**src/rtl/gray_bin_serial_ctrl.sv**
```systemverilog
// Sequencer for the serial Gray-to-binary datapath (PISO -> serial gray/bin FSM -> SIPO).
// Define GBSC_PERF_EN to add the frame_cnt / stall_cnt performance counters.
module gray_bin_serial_ctrl #(
  parameter int unsigned WIDTH     = 5,
  parameter int unsigned CAP_LAT   = WIDTH + 2,
  parameter int unsigned OUT_DEPTH = 2
) (
  input  logic             clk,
  input  logic             rst_n,
  input  logic             in_valid,
  output logic             in_ready,
  input  logic [WIDTH-1:0] in_data,
  output logic [WIDTH-1:0] dp_data,
  output logic             dp_shift,
  input  logic [WIDTH-1:0] dp_result,
  output logic             out_valid,
  input  logic             out_ready,
  output logic [WIDTH-1:0] out_data,
  output logic             busy
`ifdef GBSC_PERF_EN
  ,
  output logic [15:0]      frame_cnt,
  output logic [15:0]      stall_cnt
`endif
);

  localparam int unsigned PhW  = (WIDTH > 1) ? $clog2(WIDTH) : 1;
  localparam int unsigned PtrW = (OUT_DEPTH > 1) ? $clog2(OUT_DEPTH) : 1;
  localparam int unsigned CntW = $clog2(OUT_DEPTH + 1);

  localparam logic [PhW-1:0]  PhLast  = PhW'(WIDTH - 1);
  localparam logic [PtrW-1:0] PtrLast = PtrW'(OUT_DEPTH - 1);
  localparam logic [CntW-1:0] CntFull = CntW'(OUT_DEPTH);

  typedef logic [PhW-1:0] ph_t;

  function automatic logic [PtrW-1:0] ptr_inc(input logic [PtrW-1:0] p);
    return (p == PtrLast) ? '0 : p + PtrW'(1);
  endfunction

  // Phase counter, aligned with the datapath frame FSM (both reset by rst_n).
  ph_t ph_q, ph_d;

  // Credits: FIFO occupancy plus frames in flight.
  logic [CntW-1:0] cnt_q, cnt_d;

  // Launch pipe; its last tap marks the SIPO capture cycle.
  logic [CAP_LAT-1:0] pipe_q, pipe_d;

  // Output FIFO.
  logic [WIDTH-1:0] mem_q [OUT_DEPTH];
  logic [WIDTH-1:0] mem_d [OUT_DEPTH];
  logic [PtrW-1:0]  wr_ptr_q, wr_ptr_d;
  logic [PtrW-1:0]  rd_ptr_q, rd_ptr_d;
  logic [CntW-1:0]  occ_q, occ_d;

  logic launch;
  logic capture;
  logic pop;

  // in_ready depends only on registered state, never on in_valid.
  always_comb begin
    in_ready  = (ph_q == PhLast) && (cnt_q < CntFull);
    launch    = in_valid && in_ready;
    dp_shift  = ~launch;
    dp_data   = in_data;
    capture   = pipe_q[CAP_LAT-1];
    out_valid = (occ_q != '0);
    pop       = out_valid && out_ready;
    out_data  = out_valid ? mem_q[rd_ptr_q] : '0;
    busy      = (cnt_q != '0);
  end

  always_comb begin
    ph_d   = (ph_q == PhLast) ? '0 : ph_q + PhW'(1);
    pipe_d = {pipe_q[CAP_LAT-2:0], launch};

    cnt_d = cnt_q;
    if (launch && !pop) begin
      cnt_d = cnt_q + CntW'(1);
    end else if (!launch && pop) begin
      cnt_d = cnt_q - CntW'(1);
    end
  end

  always_comb begin
    mem_d    = mem_q;
    wr_ptr_d = wr_ptr_q;
    rd_ptr_d = rd_ptr_q;
    occ_d    = occ_q;

    if (capture) begin
      mem_d[wr_ptr_q] = dp_result;
      wr_ptr_d        = ptr_inc(wr_ptr_q);
    end
    if (pop) begin
      rd_ptr_d = ptr_inc(rd_ptr_q);
    end

    // Simultaneous capture and pop leave the occupancy unchanged.
    if (capture && !pop) begin
      occ_d = occ_q + CntW'(1);
    end else if (!capture && pop) begin
      occ_d = occ_q - CntW'(1);
    end
  end

  always_ff @(posedge clk or negedge rst_n) begin
    if (!rst_n) begin
      ph_q     <= '0;
      cnt_q    <= '0;
      pipe_q   <= '0;
      wr_ptr_q <= '0;
      rd_ptr_q <= '0;
      occ_q    <= '0;
      for (int i = 0; i < int'(OUT_DEPTH); i++) begin
        mem_q[i] <= '0;
      end
    end else begin
      ph_q     <= ph_d;
      cnt_q    <= cnt_d;
      pipe_q   <= pipe_d;
      wr_ptr_q <= wr_ptr_d;
      rd_ptr_q <= rd_ptr_d;
      occ_q    <= occ_d;
      mem_q    <= mem_d;
    end
  end

`ifndef SYNTHESIS
  always_ff @(posedge clk) begin
    if (rst_n) begin
      assert (!(capture && !pop && (occ_q == CntFull)))
        else $fatal(1, "gray_bin_serial_ctrl: output FIFO overflow");
    end
  end
`endif

`ifdef GBSC_PERF_EN
  logic [15:0] frame_cnt_q, frame_cnt_d;
  logic [15:0] stall_cnt_q, stall_cnt_d;

  always_comb begin
    frame_cnt_d = capture ? frame_cnt_q + 16'd1 : frame_cnt_q;
    stall_cnt_d = stall_cnt_q;
    if (in_valid && (ph_q == PhLast) && !in_ready && (stall_cnt_q != 16'hFFFF)) begin
      stall_cnt_d = stall_cnt_q + 16'd1;
    end
  end

  always_ff @(posedge clk or negedge rst_n) begin
    if (!rst_n) begin
      frame_cnt_q <= '0;
      stall_cnt_q <= '0;
    end else begin
      frame_cnt_q <= frame_cnt_d;
      stall_cnt_q <= stall_cnt_d;
    end
  end

  assign frame_cnt = frame_cnt_q;
  assign stall_cnt = stall_cnt_q;
`endif

endmodule

```
**config.mk**
```make
export PLATFORM = ihp-sg13g2
export DESIGN_NAME = gray_bin_serial_ctrl
export DESIGN_NICKNAME = d
export VERILOG_FILES = /design/src/rtl/gray_bin_serial_ctrl.sv
export SDC_FILE = /design/constraint.sdc
export NUM_CORES = 1
export LEC_CHECK = 0
export ABC_AREA = 1
export BUFFER_PORTS_ARGS = -buffer_cell sg13g2_buf_4
export CORE_MARGIN = 35
export CORE_UTILIZATION = 48
export CTS_CLUSTER_SIZE = 4
export DETAILED_ROUTE_END_ITERATION = 7
export PLACE_DENSITY_LB_ADDON = 0.2
export SLEW_MARGIN = 0
export SYNTH_ARGS = -nofsm -noshare
export SYNTH_HDL_FRONTEND = slang
export SYNTH_SLANG_ARGS = --single-unit
```
**constraint.sdc**
```tcl
create_clock -name clk -period 0.85 [get_ports clk]
set_input_delay 0.0425 -clock clk [delete_from_list [all_inputs] [get_ports clk]]
set_output_delay 0.0425 -clock clk [all_outputs]
set_load 0.1 [all_outputs]
```
==> results.rst <==
.. list-table::
   :header-rows: 1

   * - Metric
     - Value
   * - Highest net fanout along the worst path
     - 3
   * - Count of pins over their slew limit
     - 0
   * - Pin count of the biggest net entering global routing
     - 9
   * - Wire length of the first global-routing pass
     - 5.18 mm
   * - Synth-to-Final Area Change
     - 27.7%
   * - Via count of the routed design
     - about 760
   * - Final Net Count
     - 160
   * - Num ports
     - 28
   * - Clk sinks
     - 26
   * - Clock insertion delay at the later pin of the skew report
     - 200 ps
   * - Overall routed net length
     - 3.38 mm
   * - Top-area cell type share of the netlist area
     - 63.4%
   * - Dominant cell type by area after synthesis
     - sg13g2_dfrbpq_1
   * - Antenna fix cells
     - 0
   * - Crit-path slowest cell
     - sg13g2_dfrbpq_2
   * - Setup repair after global routing missed its margin
     - true
   * - Final period utilization
     - 103%
   * - Final min period
     - 872 ps
   * - First-pass detailed-route iteration total
     - 4
   * - Category of the critical setup timing path
     - reg2out
   * - Timing-limited maximum frequency
     - 1150 MHz
   * - Number of antenna violations at the first check in global routing
     - 0
   * - Via count of the first global-routing pass
     - 803
   * - Crit path DAT
     - 830 ps
   * - Placeable core area
     - 0.00389 mm2
   * - Num CTS Buffers
     - 5
   * - Cells after synthesis
     - approximately 110
   * - Smallest setup slack after layout
     - -21.7 ps
   * - Critical Path, Cell by Cell
     - nor2_2, nand4_1, buf_2, buf_16
   * - Final sum of negative setup slack
     - -21.7 ps
   * - Area of the die
     - about 0.018 mm2
   * - Share of cells above drive strength 1
     - between 30 and 40%
   * - Last weighted congestion value of the routability-driven placer
     - 0.494
   * - Count of H-tree levels built during CTS
     - 2
   * - Post-detailed-placement half-perimeter wirelength
     - 2.52 mm
   * - Top post-synthesis cells by area
     - sg13g2_dfrbpq_1 (63%), sg13g2_o21ai_1 (7.7%), sg13g2_nand2_1 (6.1%)
   * - Longest Clk Path Bufs
     - 2
   * - Maximum single-stage delay on the critical path
     - 200 ps
   * - Effective utilization at floorplan
     - 51.7%
   * - Syn_nets
     - approximately 130
   * - Required arrival time at the worst endpoint
     - 810 ps
   * - MaxCap Viol Count
     - 0
   * - Final Skew
     - 2.44 ps
   * - Via density per instance
     - 5.19
   * - Detailed Route Iter0 Violations
     - 26
   * - Max-slew headroom
     - 91.5%
   * - Clock tree from TritonCTS
     - built
   * - Utilization of the core after routing
     - 66.0%
   * - Overall track demand over capacity in global routing
     - 2.65%
   * - Chip Width
     - 135 um
   * - Static Leak
     - just over 0.1 uW
   * - Y dimension of the die
     - 135 um
   * - Count of different cell masters after synthesis
     - 19
   * - Avg Inst Size Synth
     - between 15 and 20 um2
   * - Worst Tran Pin Value
     - around 210 ps
   * - Total of warnings raised by yosys
     - 1
   * - # Taps
     - 0
   * - Setup violators final
     - 1
   * - Violations in the final reports
     - negative setup slack
   * - Routed WL per cell
     - 23.0 um
   * - Worst min path class
     - in2reg
   * - Final hold violation count
     - 0
   * - Clock-pin transition on the worst setup and hold timing paths
     - ~70 ps
   * - Kind of capture point of the worst setup path
     - output port
   * - Aggregate global routing overflow
     - 0
   * - Critical Path Start Type
     - flop
   * - Max IR drop VDD
     - 10300 uV
   * - Routed Antenna Nets
     - 0
   * - Share of synthesized area occupied by flip-flops and latches
     - 63.4%
   * - DRC violations left
     - 0
   * - Fillcell total
     - approximately 190
   * - Status
     - complete, but fails checks
   * - Pins over their fanout limit
     - 0
   * - Floorplan row count
     - 16
   * - Synth Cell Area
     - 0.00201 mm2
   * - Port Buffer Count
     - 17
   * - PwrDens
     - 2030 mW/mm2
   * - FF+latch count, synth
     - 26
   * - Cell at the root of the clock tree
     - sg13g2_buf_2
worst max-delay path: cells and delay by family (launching register included):
kind,cells,cell delay (ps)
flops,1,200
buf+inv,2,220
simple gates,2,200
path summary, 6_finish.rpt:
check | from | depth (start not counted) | to | slack (ps)
min reg2reg | pipe_q[2] | 0 | pipe_q[3] | 200
max in group asynchronous | rst_n | 2 | pipe_q[6] | 540
min in group asynchronous | rst_n | 1 | ph_q[1] | 30
max | ph_q[0] | 4 | dp_shift | -20
max reg2reg | ph_q[0] | 8 | cnt_q[1] | 0
min | dp_result[0] | 3 | mem_q[5] | 20
per-stage QoR:
stage | total power [uW] | hold WS [ps] | std cells | cell area [um2] | setup WS (ps)
after floorplan | 4000 | 140 | 111 | 2060 | -745
after global placement | 4490 | 85.4 | 130 | 2320 | 48.3
after detailed placement | 4530 | 85.4 | 130 | 2320 | 17.8
after CTS | 5180 | 14.8 | 144 | 2510 | -31.9
after global routing | 5450 | 1.20 | 147 | 2570 | -108
final | 5210 | 23.1 | 147 | 2570 | -21.7
placed cells by master (no fill, tap or decap), types with 2 or more instances in the layout:
master	count
sg13g2_buf_2	9
sg13g2_o21ai_1	17
sg13g2_inv_2	2
sg13g2_nor2_2	2
sg13g2_buf_1	14
sg13g2_xor2_1	2
sg13g2_buf_4	9
sg13g2_xnor2_1	3
sg13g2_dfrbpq_2	6
sg13g2_nand2_1	16
sg13g2_inv_1	15
sg13g2_nand4_1	2
sg13g2_a21oi_2	5
sg13g2_dfrbpq_1	20
sg13g2_buf_8	7
sg13g2_nand2_2	8
timing repair:
| item | 4_1_cts | 5_1_grt |
|---|---|---|
| gates resized for setup | 12 | 5 |
| setup buffers | 5 | 4 |
| pin swaps | 2 | 2 |
| endpoints found under the setup margin | 8 | 11 |
| hold endpoints to repair | 1 | 0 |
| hold buffers | 1 | 0 |
logic make-up after synthesis:
kind of cell,Yosys count,synth area share [%]
AND/OR/NAND/NOR,33,14.6
buffers and inverters,23,7.13
flip-flops,26,63.4
XOR/XNOR,5,3.61
AO/OA/AOI/OAI,23,10.4
multiplexers,1,0.903
where the power goes:
group | switching [uW] | total, uW | internal (uW)
combinational | 1580 | 2510 | 930
sequential | 141 | 2330 | 2190
clock | 241 | 380 | 138
total | 1960 | 5210 | 3250
state kept, by name, indices dropped and copies added, names as in the netlist:
name and count:
occ_q 2, mem_q 10, ph_q 3, pipe_q 7
rd_ptr_q 1, cnt_q 2, wr_ptr_q 1
synthesized netlist by cell type, drive strengths merged:
library cell,count
nand3,1
nor2,2
nor2b,2
a21oi,6
nand4,2
mux2,1
nand2b,2
xor2,2
buf,7
o21ai,17
dfrbpq,26
xnor2,3
nand2,24
inv,16
layout make-up:
type / instances / area, um2 / area share (%)
Sequential cell: 26 / 1280 / 50.0
Inverter: 16 / 103 / 4.03
Clock inverter: 2 / 10.9 / 0.424
Timing Repair Buffer: 35 / 488 / 19.0
Multi-Input combinational cell: 62 / 628 / 24.5
Clock buffer: 6 / 52.6 / 2.05
per-layer routing:
metal   vias up  part of all wire, %  track usage (%)  wire length (um)
Metal3        8                   41             4.03              1400
Metal4        0                  1.5           0.0250                50
Metal2      316                   57             6.86              1930
Metal5        -                    0                0                 0
Metal1      439                    -                -                 -
Note: power is estimated with default switching activity, not from simulation.
